**src/rtl/lcd_cmd_sequencer.sv**
```systemverilog
// rtl/lcd_cmd_sequencer.sv - command FIFO and issue sequencer feeding the LCD image-control stage
// Commands are issued one at a time against the consumer busy/done handshake; write-out (0) halts it.

module lcd_cmd_sequencer #(
   parameter int DEPTH   = 16,
   parameter int TIMEOUT = 255
) (
   input  logic                     clk,
   input  logic                     reset,
   input  logic                     push_valid,
   input  logic [3:0]               push_cmd,
   output logic                     push_ready,
   output logic [3:0]               cmd,
   output logic                     cmd_valid,
   input  logic                     busy,
   input  logic                     done,
   output logic [$clog2(DEPTH):0]   fifo_count,
   output logic [7:0]               issued_cnt,
   output logic                     seq_done,
   output logic                     err_illegal,
   output logic                     err_timeout
);

   localparam int              AW        = $clog2(DEPTH);
   localparam logic [AW:0]     FULL_CNT  = (AW+1)'(DEPTH);
   localparam logic [AW:0]     ONE_CNT   = (AW+1)'(1);
   localparam logic [AW-1:0]   ONE_PTR   = AW'(1);
   localparam logic [7:0]      TMO_LIMIT = 8'(TIMEOUT);

   typedef enum logic [1:0] {READY, WAIT_HI, WAIT_LO, HALT} state_t;

   state_t          state_q, state_d;
   logic [3:0]      mem_q [DEPTH];
   logic [AW-1:0]   wr_ptr_q, wr_ptr_d;
   logic [AW-1:0]   rd_ptr_q, rd_ptr_d;
   logic [AW:0]     count_q, count_d;
   logic [3:0]      cmd_q, cmd_d;
   logic            cmd_valid_q, cmd_valid_d;
   logic [7:0]      issued_q, issued_d;
   logic [7:0]      tmo_q, tmo_d;
   logic [7:0]      tmo_inc;
   logic            seq_done_q, seq_done_d;
   logic            err_ill_q, err_ill_d;
   logic            err_tmo_q, err_tmo_d;
   logic            push_acc;
   logic            push_legal;
   logic            pop;

   assign push_ready  = (count_q != FULL_CNT);
   assign cmd         = cmd_q;
   assign cmd_valid   = cmd_valid_q;
   assign fifo_count  = count_q;
   assign issued_cnt  = issued_q;
   assign seq_done    = seq_done_q;
   assign err_illegal = err_ill_q;
   assign err_timeout = err_tmo_q;

   always_comb begin
      push_acc    = push_valid & push_ready;
      push_legal  = push_acc & (push_cmd < 4'd12);
      pop         = 1'b0;
      state_d     = state_q;
      cmd_d       = cmd_q;
      cmd_valid_d = 1'b0;
      issued_d    = issued_q;
      tmo_inc     = tmo_q + 8'd1;
      tmo_d       = tmo_q;
      err_tmo_d   = err_tmo_q;
      err_ill_d   = push_acc & ~push_legal;

      unique case (state_q)
         READY: begin
            if ((count_q != '0) && !busy) begin
               pop         = 1'b1;
               cmd_d       = mem_q[rd_ptr_q];
               cmd_valid_d = 1'b1;
               issued_d    = issued_q + 8'd1;
               tmo_d       = 8'd0;
               state_d     = WAIT_HI;
            end
         end
         WAIT_HI: begin
            if (busy) begin
               state_d = WAIT_LO;
            end else begin
               tmo_d = tmo_inc;
               // Consumer never acknowledged: the command is dropped, not retried.
               if (tmo_inc == TMO_LIMIT) begin
                  err_tmo_d = 1'b1;
                  state_d   = READY;
               end
            end
         end
         WAIT_LO: begin
            if (cmd_q == 4'd0) begin
               if (done) state_d = HALT;
            end else if (!busy) begin
               state_d = READY;
            end
         end
         default: state_d = HALT;
      endcase

      seq_done_d = (state_d == HALT);
      wr_ptr_d   = push_legal ? (wr_ptr_q + ONE_PTR) : wr_ptr_q;
      rd_ptr_d   = pop ? (rd_ptr_q + ONE_PTR) : rd_ptr_q;

      unique case ({push_legal, pop})
         2'b10:   count_d = count_q + ONE_CNT;
         2'b01:   count_d = count_q - ONE_CNT;
         default: count_d = count_q;
      endcase
   end

   always_ff @(posedge clk or posedge reset) begin
      if (reset) begin
         state_q     <= READY;
         wr_ptr_q    <= '0;
         rd_ptr_q    <= '0;
         count_q     <= '0;
         cmd_q       <= 4'd0;
         cmd_valid_q <= 1'b0;
         issued_q    <= 8'd0;
         tmo_q       <= 8'd0;
         seq_done_q  <= 1'b0;
         err_ill_q   <= 1'b0;
         err_tmo_q   <= 1'b0;
         for (int i = 0; i < DEPTH; i++) mem_q[i] <= 4'd0;
      end else begin
         state_q     <= state_d;
         wr_ptr_q    <= wr_ptr_d;
         rd_ptr_q    <= rd_ptr_d;
         count_q     <= count_d;
         cmd_q       <= cmd_d;
         cmd_valid_q <= cmd_valid_d;
         issued_q    <= issued_d;
         tmo_q       <= tmo_d;
         seq_done_q  <= seq_done_d;
         err_ill_q   <= err_ill_d;
         err_tmo_q   <= err_tmo_d;
         if (push_legal) mem_q[wr_ptr_q] <= push_cmd;
      end
   end

endmodule

```
**config.mk**
```make
export PLATFORM = ihp-sg13g2
export DESIGN_NAME = lcd_cmd_sequencer
export DESIGN_NICKNAME = d
export VERILOG_FILES = /design/src/rtl/lcd_cmd_sequencer.sv
export SDC_FILE = /design/constraint.sdc
export NUM_CORES = 1
export LEC_CHECK = 0
export BUFFER_PORTS_ARGS = -buffer_cell sg13g2_buf_2
export CAP_MARGIN = 10
export CORE_ASPECT_RATIO = 1.2
export CORE_MARGIN = 20
export CORE_UTILIZATION = 40
export DETAILED_ROUTE_END_ITERATION = 8
export PLACE_DENSITY = 0.69
export SLEW_MARGIN = 10
export SYNTH_ARGS = -nofsm -noshare
export SYNTH_HDL_FRONTEND = slang
export SYNTH_SLANG_ARGS = --single-unit
```
**constraint.sdc**
```tcl
create_clock -name clk -period 2.33 [get_ports clk]
set_input_delay 0 -clock clk [delete_from_list [all_inputs] [get_ports clk]]
set_output_delay 0 -clock clk [all_outputs]
set_load 0.02 [all_outputs]
```
Word level (Yosys, flattened, before mapping)
Index checks and enable logic that the tools add are counted.
{ "totals": {"output_inout_bits": 22, "regBits": 103, "elab_cells": 83, "input_bits": 9} }
{ "op_classes": {"n_eq_ne": 9, "bitwise_logic": 7, "n_mux": 19, "add_sub_neg": 6, "order_cmp": 4, "n_reduce_logical": 11} }
{ "op_table": {"columns": ["op", "n"], "rows": [
  ["$bwmux 64", 1],
  ["$add 8x1->8 const B", 2],
  ["$bmux 4 s4", 1],
  ["$demux 4 s4", 1],
  ["$mux 8", 2],
  ["$pmux 8 s2", 1],
  ["$mux 2", 6],
  ["$mux 4", 3],
  ["$ge 5x5->1 const B", 2],
  ["$not 4->5", 2],
  ["$pmux 5 s2", 1],
  ["$add 4x1->4 const B", 2],
  ["$eq 8x8->1 const B", 1],
  ["$eq 2x2->1 const B", 3],
  ["$pmux 2 s3", 1],
  ["$reduce_and 3->1", 2],
  ["$add 5x1->5 const B", 1],
  ["$lt 5x1->1 const B", 1],
  ["$ne 5x5->1 const B", 1],
  ["$reduce_bool 5->1", 1],
  ["$sub 5x1->5 const B", 1],
  ["$eq 2x1->1 const B", 2],
  ["$logic_not 4->1", 1],
  ["$lt 4x4->1 const B", 1],
  ["other kinds (9)", 16]
]} }

Depth between registers and ports, before layout
Gate-level depths: netlist of run 1.
{ "depth": {"ltp_word": 6, "mapped_depth": 8, "ltp_nobuf": 6} }

Worst setup path after synthesis of run 1
OpenSTA, ideal clock, no wires.
{ "synth_timing": {"path_kind": "register to register", "from": "reg count_q[0] (netlist: fifo_count[0])", "to": "reg mem_q[28] (netlist bit)", "t_arrival_ps": 1133, "stages_incl_launch_ff": 8, "required_time_ps": 2208, "setup_time_ps": 122, "slack_ps": 1075, "period_less_slack_ps": 1255, "path_buffers": 2, "path_cell_list": "dfrbpq_1 -> buf_16 -> or4_2 -> o21ai_1 -> nor3_2 -> nand3_1 -> buf_4 -> mux2_1"} }
{ "synth_via": {"elab_chain_len": 3} }
{ "synth_lines": {"columns": ["item", "line_no", "source"], "rows": [
  ["from (decl)", "36", "logic [AW:0] count_q, count_d;"],
  ["from (signal assigned)", "133", "count_q <= count_d;"],
  ["$ne 5x5->1", "49", "assign push_ready = (count_q != FULL_CNT);"],
  ["$and 1x1->1", "59", "push_acc = push_valid & push_ready;"],
  ["$and 1x1->1", "60", "push_legal = push_acc & (push_cmd < 4'd12);"],
  ["to (signal, indexed assignment)", "141", "if (push_legal) mem_q[wr_ptr_q] <= push_cmd;"],
  ["to (decl)", "33", "logic [3:0] mem_q [DEPTH];"]
]} }
Every way passes these cells.
A chain may end at the register's enable or synchronous reset.

Worst setup path after layout of run 1
{ "layout_timing": {"from": "reg count_q[1] (netlist: fifo_count[1])", "to": "reg cmd_q[1] (netlist: cmd[1])"} }
{ "layout_via": {"elab_chain_len": 3} }
{ "layout_lines": {"columns": ["item", "line_no", "source"], "rows": [
  ["$reduce_bool 5->1", "73", "if ((count_q != '0) && !busy) begin"],
  ["$logic_and 1x1->1", "73", null],
  ["$reduce_and 2->1 (no line)", null, null],
  ["to (signal assigned)", "134", "cmd_q <= cmd_d;"],
  ["to (decl)", "37", "logic [3:0] cmd_q, cmd_d;"]
]} }
Every way passes these cells.

==> results of run 1 <==
-- state kept, by name (all words and copies together) (netlist names) --
name,flops
err_illegal,1
seq_done,1
cmd,4
state_q,2
tmo_q,8
wr_ptr_q,4
fifo_count,5
cmd_valid,1
err_timeout,1
rd_ptr_q,4
issued_cnt,8
mem_q,64
-- metal layers --
metal,up-vias,routed length [um],share of wire
Metal4,0,126,0.0094
Metal1,1468,-,-
Metal3,21,5920,0.44
Metal2,1353,7400,0.55
Metal5,-,0,0
-- worst max-delay path by stage --
stage | startpoint | to | depth (start not counted)
5_1_grt | fifo_count[0] | cmd[1] | 6
3_3_place_gp | fifo_count[0] | cmd[2] | 6
6_report | fifo_count[1] | cmd[1] | 6
4_1_cts | fifo_count[0] | cmd[1] | 6
3_5_place_dp | fifo_count[1] | cmd[1] | 6
2_1_floorplan | reset | cmd[0] | 1
-- placed cells by master, fill, tap and decap left out, types with 2 or more instances in the layout --
master | synthesis | final
buf_2 | 3 | 31
xor2_1 | 9 | 9
buf_16 | 2 | 16
mux2_1 | 72 | 72
nand3_1 | 12 | 12
mux4_1 | 20 | 20
nand4_1 | 4 | 4
nand2_1 | 9 | 9
nand2_2 | 6 | 6
o21ai_1 | 5 | 5
nor2_1 | 15 | 15
nor3_1 | 5 | 5
and2_1 | 3 | 3
buf_1 | 5 | 29
inv_1 | 10 | 19
nor2_2 | 6 | 6
and3_1 | 3 | 3
or3_1 | 2 | 2
nor3_2 | 2 | 2
dlygate4sd3_1 | 0 | 7
nor2b_1 | 2 | 2
dfrbpq_1 | 103 | 103
a21oi_1 | 4 | 4
xnor2_1 | 17 | 17
nor2b_2 | 3 | 3
-- cells by family (layout without fill, tap and decap cells) --
| group | count (synthesis) | count (layout) |
|---|---|---|
| compound gates | 12 | 12 |
| simple gates | 80 | 80 |
| xor+xnor | 26 | 26 |
| mux | 92 | 92 |
| buf+inv | 40 | 104 |
| flops | 103 | 103 |
-- report_power, final --
part           total (mW)  internal [mW]  switching [mW]
clock network        1.54           1.04           0.504
registers            3.77           3.40           0.373
logic                1.54          0.946           0.595
-- repair_timing --
| item | 4_1_cts | 5_1_grt |
|---|---|---|
| setup buffers | 0 | 0 |
| hold endpoints to repair | 6 | 0 |
| hold buffers | 7 | 0 |
-- layout make-up --
cell class,count,area (sq um),area share
sequential,103,5050,0.510
multi-input combinational,210,3360,0.340
clock buffer,17,749,0.0758
timing repair buffer,67,606,0.0613
inverter,11,72.6,0.00734
clock inverter,9,49.0,0.00496
-- stage by stage --
| stage | power (mW) | instance area, sq um |
|---|---|---|
| 3_3_place_gp | 5.29 | 8970 |
| 6_report | 6.85 | 9880 |
| 5_1_grt | 7.14 | 9880 |
| 3_5_place_dp | 5.34 | 8970 |
| 2_1_floorplan | 5.10 | 8960 |
| 4_1_cts | 6.91 | 9880 |
==> run metrics, run 1 <==
critical register-to-register path endpoint=cmd[1]; beginning of the worst register-to-register path=fifo_count[1]; Final GP Congestion=0.472; vias after detailed routing=2,842; Crit Path Max Fanout=8; post-DR wirelength/cell=32.3 um; global routing Metal4 resource utilization=0; pins over their fanout limit=1; internal reg-to-reg setup slack=about 0.73 ns; final hold violation count=0; HPWL after detailed placement=10,000 um; depth of the CTS H-tree=4; die footprint=0.0360 sq mm; RSZ-0062 raised after global routing=false; starting utilization of the core area=0.414; layout overhead on the synthesized area=10.4%; post-layout utilization of the core=0.457; violations in the final reports=fanout limit; n_taps=0; Metal2 GRT Util=0.137; overall track demand over capacity in global routing=0.0536; worst IR drop on VDD=about 5.8 mV; simple-gate portion of the synthesized area=0.0889; worst rel slew slack=0.805; number of nets produced by synthesis=roughly 360; maximum number of pins on one net before global-route repair=17; top-count cell post-synth=dfrbpq_1; Worst Setup Start Kind=flop; Data required, critical path=2.51 ns; largest area contributor in the synthesized netlist=dfrbpq_1; Port-buffer cells=30; max_cap viols=0; number of DRC violations after detailed routing=0; crit path DAT=1.79 ns; gr busiest metal=Metal2; TritonCTS buffer count=17; wire length reported by the detailed router=13,500 um; worst skew pair latency=0.30 ns; ratio of cells with drive above 1 in the final layout=0.170; core region area=0.0216 sq mm; classification of the worst-slack hold path=in -> async; sequential share of the synthesized area=0.563; aggregate negative setup slack=0 ns; Yosys warning total=1; largest delay contributor family on the critical path=compound AO/OA/AOI/OAI gates; number of pins exceeding their max-slew limit in the final report=0; cell-by-cell listing of the critical path=or4_2, o21ai_1, inv_8, buf_1, buf_1, mux2_1; Slew @ Worst Pin=0.489 ns; gate count of the mapped netlist=~350; final worst path period share=0.689; number of iterations in the first detailed-routing pass=4; final worst-path setup slack=0.726 ns; number of nets with antenna violations after detailed routing=0; share of the synthesized area in the top cell type=0.563; fraction of synthesized area in multiplexers=0.231; initial antenna violation count=0; result of the run=complete, but fails checks; areal power density over the cells=just under 700 mW/mm^2; vertical extent of the die=204 um; dominant combinational cell family by area after synthesis=multiplexers; clock sinks=103; Post-Place Setup Slack=0.711 ns; kind of critical path=reg -> reg; top flip-flop cell by instance count after synthesis=dfrbpq_1; post-synthesis cell type count=39; post-synthesis register bit count=103; commonest cells in the netlist=dfrbpq_1 (103), mux2_1 (72), mux4_1 (20), xnor2_1 (17), nor2_1 (15); most frequent CP cell=buf_1; Core Rows=42; width of the chip=~180 um; Worst path slowest cell=o21ai_1; min cycle time layout=1.60 ns; first-pass GRT wire length=21,600 um; Resized Gates After CTS=0; count of buffering cells on the critical path with inverters included=3; DRC violation total after the first TritonRoute iteration=~140; total number of nets in the final design=419; Final Non-Filler Cells=around 420; Post-Syn Area=0.00896 sq mm; worst setup skew after layout=0.00748 ns; count of final setup violators=0; CTS tree=built; number of global-route vias before repair=3,179; Ant. Diodes=0; Compound-Gate Fraction of Synth Area=0.0134; overall overflow remaining after global route=0; Reg2Reg Depth=6; nature of the critical path endpoint=flop; Cells after DPL=384; worst hold slack across all endpoints=between 0.07 and 0.08 ns; Metal3 Resource Use GR=0.0828; fill cell total of the finished layout=1,208; Post-Syn Area per Cell=25.4 sq um; cell types with the largest area share after synthesis=dfrbpq_1 (56%), mux2_1 (15%), mux4_1 (8.5%); cell chosen for the clock root=buf_8; slowest stage delay, CP=0.41 ns; FMAX=623 MHz; leakage power figure=805 nW; clock-pin transition on the worst setup and hold timing paths=0.03 ns; routed vias/inst=6.82; buffer levels on the longest clock path=2; number of ports placed on the die boundary=31; area share of xor/xnor cells in the synthesized design=0.0421
Power figures use the tool's default switching activity.
==> run 2, diff against run 1 <==
==> constraint.sdc (replaced) <==
create_clock -name clk -period 1.54 [get_ports clk]
set_input_delay 0 -clock clk [delete_from_list [all_inputs] [get_ports clk]]
set_output_delay 0 -clock clk [all_outputs]
set_load 0.02 [all_outputs]
==> run metrics, run 2 (same netlist as run 1, synthesis figures left out) <==
result of the run=complete, but fails checks; violations in the final reports=fanout limit; multi-input combinational cell area=0.00336 sq mm; worst IR drop on VDD=about 8.5 mV; fraction of power consumed by combinational cells=0.227; internal power summed over all cells=8.17 mW; most frequent standard cell in the layout excluding fill and tap cells=dfrbpq_1; number of DRC violations after detailed routing=0; TritonCTS buffer count=17; pins over their fanout limit=1; maximum number of pins on one net before global-route repair=17; count of final setup violators=0; number of global-route vias before repair=3,137; worst hold slack across all endpoints=around 0.11 ns; fill cell total of the finished layout=1,185; Slew @ Worst Pin=0.451 ns; worst setup skew after layout=0.00570 ns; number of nets with antenna violations after detailed routing=0; Ant. Diodes=0; number of pins exceeding their max-slew limit in the final report=0; crit path DAT=between 1.5 and 2 ns; depth of the CTS H-tree=4; buffer levels on the longest clock path=2; core region area=0.0216 sq mm; worst skew pair latency=0.30 ns; cell chosen for the clock root=buf_8; max reg flops=64; starting utilization of the core area=0.414; n_taps=0; max_cap viols=0; overall overflow remaining after global route=0; classification of the worst-slack hold path=in -> async; CTS tree=built; Final GP Congestion=0.479; Core Rows=42; flip-flop and latch area=0.00505 sq mm; clock-pin transition on the worst setup and hold timing paths=0.03 ns; final worst path period share=0.881; overall track demand over capacity in global routing=0.0529; RSZ-0062 raised after global routing=false; final worst-path setup slack=0.183 ns; initial antenna violation count=0; DRC violation total after the first TritonRoute iteration=about 120; die footprint=0.0360 sq mm; Overall Power=around 10 mW; layout overhead on the synthesized area=11.5%; reported net switching power=2.24 mW; worst rel slew slack=0.820; nature of the critical path endpoint=flop; Post-Place Setup Slack=0.201 ns; Resized Gates After CTS=0; first-pass GRT wire length=21,200 um; routed vias/inst=between 6 and 7; aggregate negative setup slack=0 ns; clock power share=0.225; Data required, critical path=around 1.7 ns; HPWL after detailed placement=between 10,000 and 15,000 um; post-DR wirelength/cell=31.4 um; Port-buffer cells=30; Crit Path Max Fanout=8; vias after detailed routing=2,802; width of the chip=177 um; register with the highest flop count=mem_q; number of ports placed on the die boundary=31; kind of critical path=reg -> reg; Setup Buffers After CTS=0; leading cell types in the layout, fill and taps excluded=dfrbpq_1 (103), mux2_1 (72), buf_1 (38); total number of nets in the final design=430; clock sinks=103; wire length reported by the detailed router=13,500 um; Worst Setup Start Kind=flop; switching share of total power=0.215; number of iterations in the first detailed-routing pass=4; final hold violation count=0; areal power density over the cells=1040 mW/mm^2; ratio of cells with drive above 1 in the final layout=0.173; leakage power figure=804 nW; min cycle time layout=~1.4 ns; FMAX=737 MHz; power share of the sequential group=0.548; vertical extent of the die=204 um
-- run 2: cell types whose count changed in the layout (fill, tap and decap cells not counted), sizes merged --
cell and delta:
buf +11
-- run 2: cell type report --
cell class	count	area share
Clock buffer	17	0.0750
Clock inverter	9	0.00491
Inverter	11	0.00745
Multi-Input combinational cell	210	0.337
Sequential cell	103	0.505
Timing Repair Buffer	78	0.0705
-- run 2: what timing repair did --
action / CTS / global route
hold buffers: 7 / 0
setup endpoints to repair: 0 / 0
hold endpoints to repair: 13 / 0
-- run 2: worst max-delay path: stages, from the launching register on --
cell,delay (ns)
dfrbpq_1,0.28
nor4_2,0.11
a21oi_1,0.16
nand3_1,0.26
nor2b_2,0.22
mux2_1,0.21
-- run 2: final timing paths --
kind	cells past startpoint	startpoint	slack, ns	to
max	5	fifo_count[1]	0.18	mem_q[35]
min	3	reset	0.11	tmo_q[5]
max reg2reg	5	fifo_count[1]	0.18	mem_q[35]
min reg2reg	1	err_timeout	0.29	err_timeout
max in group asynchronous	4	reset	1.10	mem_q[50]
min in group clk	3	push_cmd[1]	0.28	mem_q[9]
-- run 2: power by group through the flow --
stage | logic, mW | clock network [mW] | registers [mW]
floorplan | 2.13 | 0 | 5.57
global placement | 2.35 | 0 | 5.71
detailed placement | 2.37 | 0 | 5.75
CTS | 2.39 | 2.38 | 5.72
global route | 2.55 | 2.47 | 5.81
finish | 2.37 | 2.34 | 5.70
-- run 2: per-layer routing --
layer / global-route usage / wire length, um
Metal5: 0 / 4
Metal4: 0 / 203
Metal3: 0.0792 / 5700
Metal2: 0.139 / 7550
-- run 2: stage by stage --
stage | area, sq um | cells | utilization
final | 9980 | 428 | 0.461
after CTS | 9980 | 428 | 0.461
after detailed placement | 9070 | 395 | 0.419
after floorplan | 8960 | 353 | -
after global routing | 9980 | 428 | 0.461
after global placement | 9070 | 395 | 0.419
==> run 3, diff against run 2 <==
--- a/config.mk
+++ b/config.mk
@@ -5,6 +5,7 @@
 export SDC_FILE = /design/constraint.sdc
 export NUM_CORES = 1
 export LEC_CHECK = 0
+export ABC_AREA = 1
 export BUFFER_PORTS_ARGS = -buffer_cell sg13g2_buf_2
 export CAP_MARGIN = 10
 export CORE_ASPECT_RATIO = 1.2
@@ -12,6 +13,7 @@
 export CORE_UTILIZATION = 40
 export DETAILED_ROUTE_END_ITERATION = 8
 export PLACE_DENSITY = 0.69
+export SKIP_CTS_REPAIR_TIMING = 1
 export SLEW_MARGIN = 10
 export SYNTH_ARGS = -nofsm -noshare
 export SYNTH_HDL_FRONTEND = slang
==> run metrics, run 3 <==
multi-input combinational cell area=0.00340 sq mm; nature of the critical path endpoint=flop; wire length reported by the detailed router=15,300 um; buffer levels on the longest clock path=2; cell chosen for the clock root=buf_8; Ant. Diodes=0; layout overhead on the synthesized area=16.4%; leading cell types in the layout, fill and taps excluded=dfrbpq_1 (103), nand2_1 (93), o21ai_1 (68); areal power density over the cells=854 mW/mm^2; total number of nets in the final design=618; min cycle time layout=1.39 ns; gate count of the mapped netlist=520; clock sinks=103; Data required, critical path=1.71 ns; Post-Syn Area per Cell=16.9 sq um; Worst Setup Start Kind=flop; TritonCTS buffer count=17; max_cap viols=0; max reg flops=64; largest area contributor in the synthesized netlist=dfrbpq_1; commonest cells in the netlist=dfrbpq_1 (103), nand2_1 (93), o21ai_1 (68), nand3_1 (37), inv_1 (33); count of final setup violators=0; final hold violation count=0; worst IR drop on VDD=8.49 mV; number of global-route vias before repair=3,917; Post-Syn Area=0.00879 sq mm; cell types with the largest area share after synthesis=dfrbpq_1 (57%), nand2_1 (7.7%), o21ai_1 (7.0%); post-layout utilization of the core=0.478; overall track demand over capacity in global routing=0.0590; vertical extent of the die=approximately 200 um; starting utilization of the core area=0.410; leakage power figure=769 nW; core region area=approximately 0.021 sq mm; CTS tree=built; top flip-flop cell by instance count after synthesis=dfrbpq_1; post-synthesis register bit count=just over 100; share of the synthesized area in the top cell type=0.574; die footprint=0.0355 sq mm; violations in the final reports=fanout limit; width of the chip=175 um; overall overflow remaining after global route=0; ratio of cells with drive above 1 in the final layout=0.151; RSZ-0062 raised after global routing=false; initial antenna violation count=0; number of iterations in the first detailed-routing pass=4; worst setup skew after layout=0.00502 ns; number of nets produced by synthesis=529; final worst path period share=0.902; Core Rows=42; number of pins exceeding their max-slew limit in the final report=0; DRC violation total after the first TritonRoute iteration=168; routed vias/inst=6.29; kind of critical path=reg -> reg; Slew @ Worst Pin=0.316 ns; Crit Path Max Fanout=7; first-pass GRT wire length=~24,000 um; maximum number of pins on one net before global-route repair=17; post-DR wirelength/cell=24.9 um; post-synthesis cell type count=28; Port-buffer cells=30; flip-flop and latch area=~0.0050 sq mm; depth of the CTS H-tree=4; worst skew pair latency=0.29 ns; FMAX=720 MHz; Final GP Congestion=~0.50; classification of the worst-slack hold path=in -> reg; number of ports placed on the die boundary=31; clock-pin transition on the worst setup and hold timing paths=0.03 ns; pins over their fanout limit=1; number of nets with antenna violations after detailed routing=0; worst rel slew slack=0.874; result of the run=complete, but fails checks; vias after detailed routing=a little under 4,000; n_taps=0; most frequent standard cell in the layout excluding fill and tap cells=dfrbpq_1; sequential share of the synthesized area=0.574; crit path DAT=1.56 ns; fill cell total of the finished layout=between 1,000 and 1,500; aggregate negative setup slack=0 ns; HPWL after detailed placement=11,600 um; register with the highest flop count=mem_q; top-count cell post-synth=dfrbpq_1; Yosys warning total=1; number of DRC violations after detailed routing=0
-- run 3: cell count changes after synthesis, moves of 20 or more --
cell / delta
mux4_1: -20
nand3_1: +25
nand2b_1: +30
inv_1: +23
o21ai_1: +63
mux2_1: -72
nand2_1: +84
-- run 3: logic make-up (layout without fill, tap and decap cells) --
logic type | after synthesis | count (layout) | synth area share
XOR/XNOR | 20 | 20 | 0.0330
buffers and inverters | 49 | 145 | 0.0388
flip-flops | 103 | 103 | 0.574
AO/OA/AOI/OAI | 103 | 103 | 0.113
AND/OR/NAND/NOR | 245 | 245 | 0.241
-- run 3: critical path: stages, from the launching register on --
cell and delay (ns):
dfrbpq_1 0.24, nor2_2 0.07, nand3_1 0.07, nand3_1 0.14, buf_2 0.17, nand2b_1 0.14
nand2_2 0.10, nand3_1 0.12, a21oi_2 0.08, nand2_2 0.05, xnor2_1 0.09
-- run 3: worst paths after layout --
path	start	to	slack, ns	depth (start not counted)
worst max-delay path	fifo_count[1]	fifo_count[4]	0.15	10
worst min-delay path	push_cmd[2]	mem_q[42]	0.06	3
worst max register to register	fifo_count[1]	fifo_count[4]	0.15	10
worst min register to register	issued_cnt[7]	issued_cnt[7]	0.28	1
max in group asynchronous	reset	mem_q[14]	0.64	5
min in group asynchronous	reset	mem_q[7]	0.35	3
-- run 3: where the power goes --
part	switching, mW	internal (mW)	total [mW]
Clock	0.770	1.57	2.34
Sequential	0.336	4.76	5.10
Combinational	0.731	0.567	1.30
-- run 3: per-layer routing --
layer | routed length (um) | part of all wire | GRT usage
Metal5 | 38 | 0.0025 | 0
Metal3 | 6810 | 0.44 | 0.0932
Metal4 | 550 | 0.036 | 0.00339
Metal2 | 7930 | 0.52 | 0.146
-- run 3: final cells by class --
class / instances / area share
Clock buffer: 17 / 0.0732
Clock inverter: 9 / 0.00479
Inverter: 34 / 0.0195
Multi-Input combinational cell: 368 / 0.332
Sequential cell: 103 / 0.493
Timing Repair Buffer: 85 / 0.0770
-- run 3: through the flow --
step                hold WS [ns]  area, sq um  std cells  total power, mW  setup slack [ns]
finish                    0.0642        10200        616             8.74             0.151
CTS                       -0.143        10000        605             8.73            0.0919
detailed placement         0.177         9240        579             6.38             0.115
global placement           0.172         9240        579             6.32             0.153
floorplan                 0.0859         8790        520             5.99             0.123
global route              0.0811        10200        616             9.09            0.0259
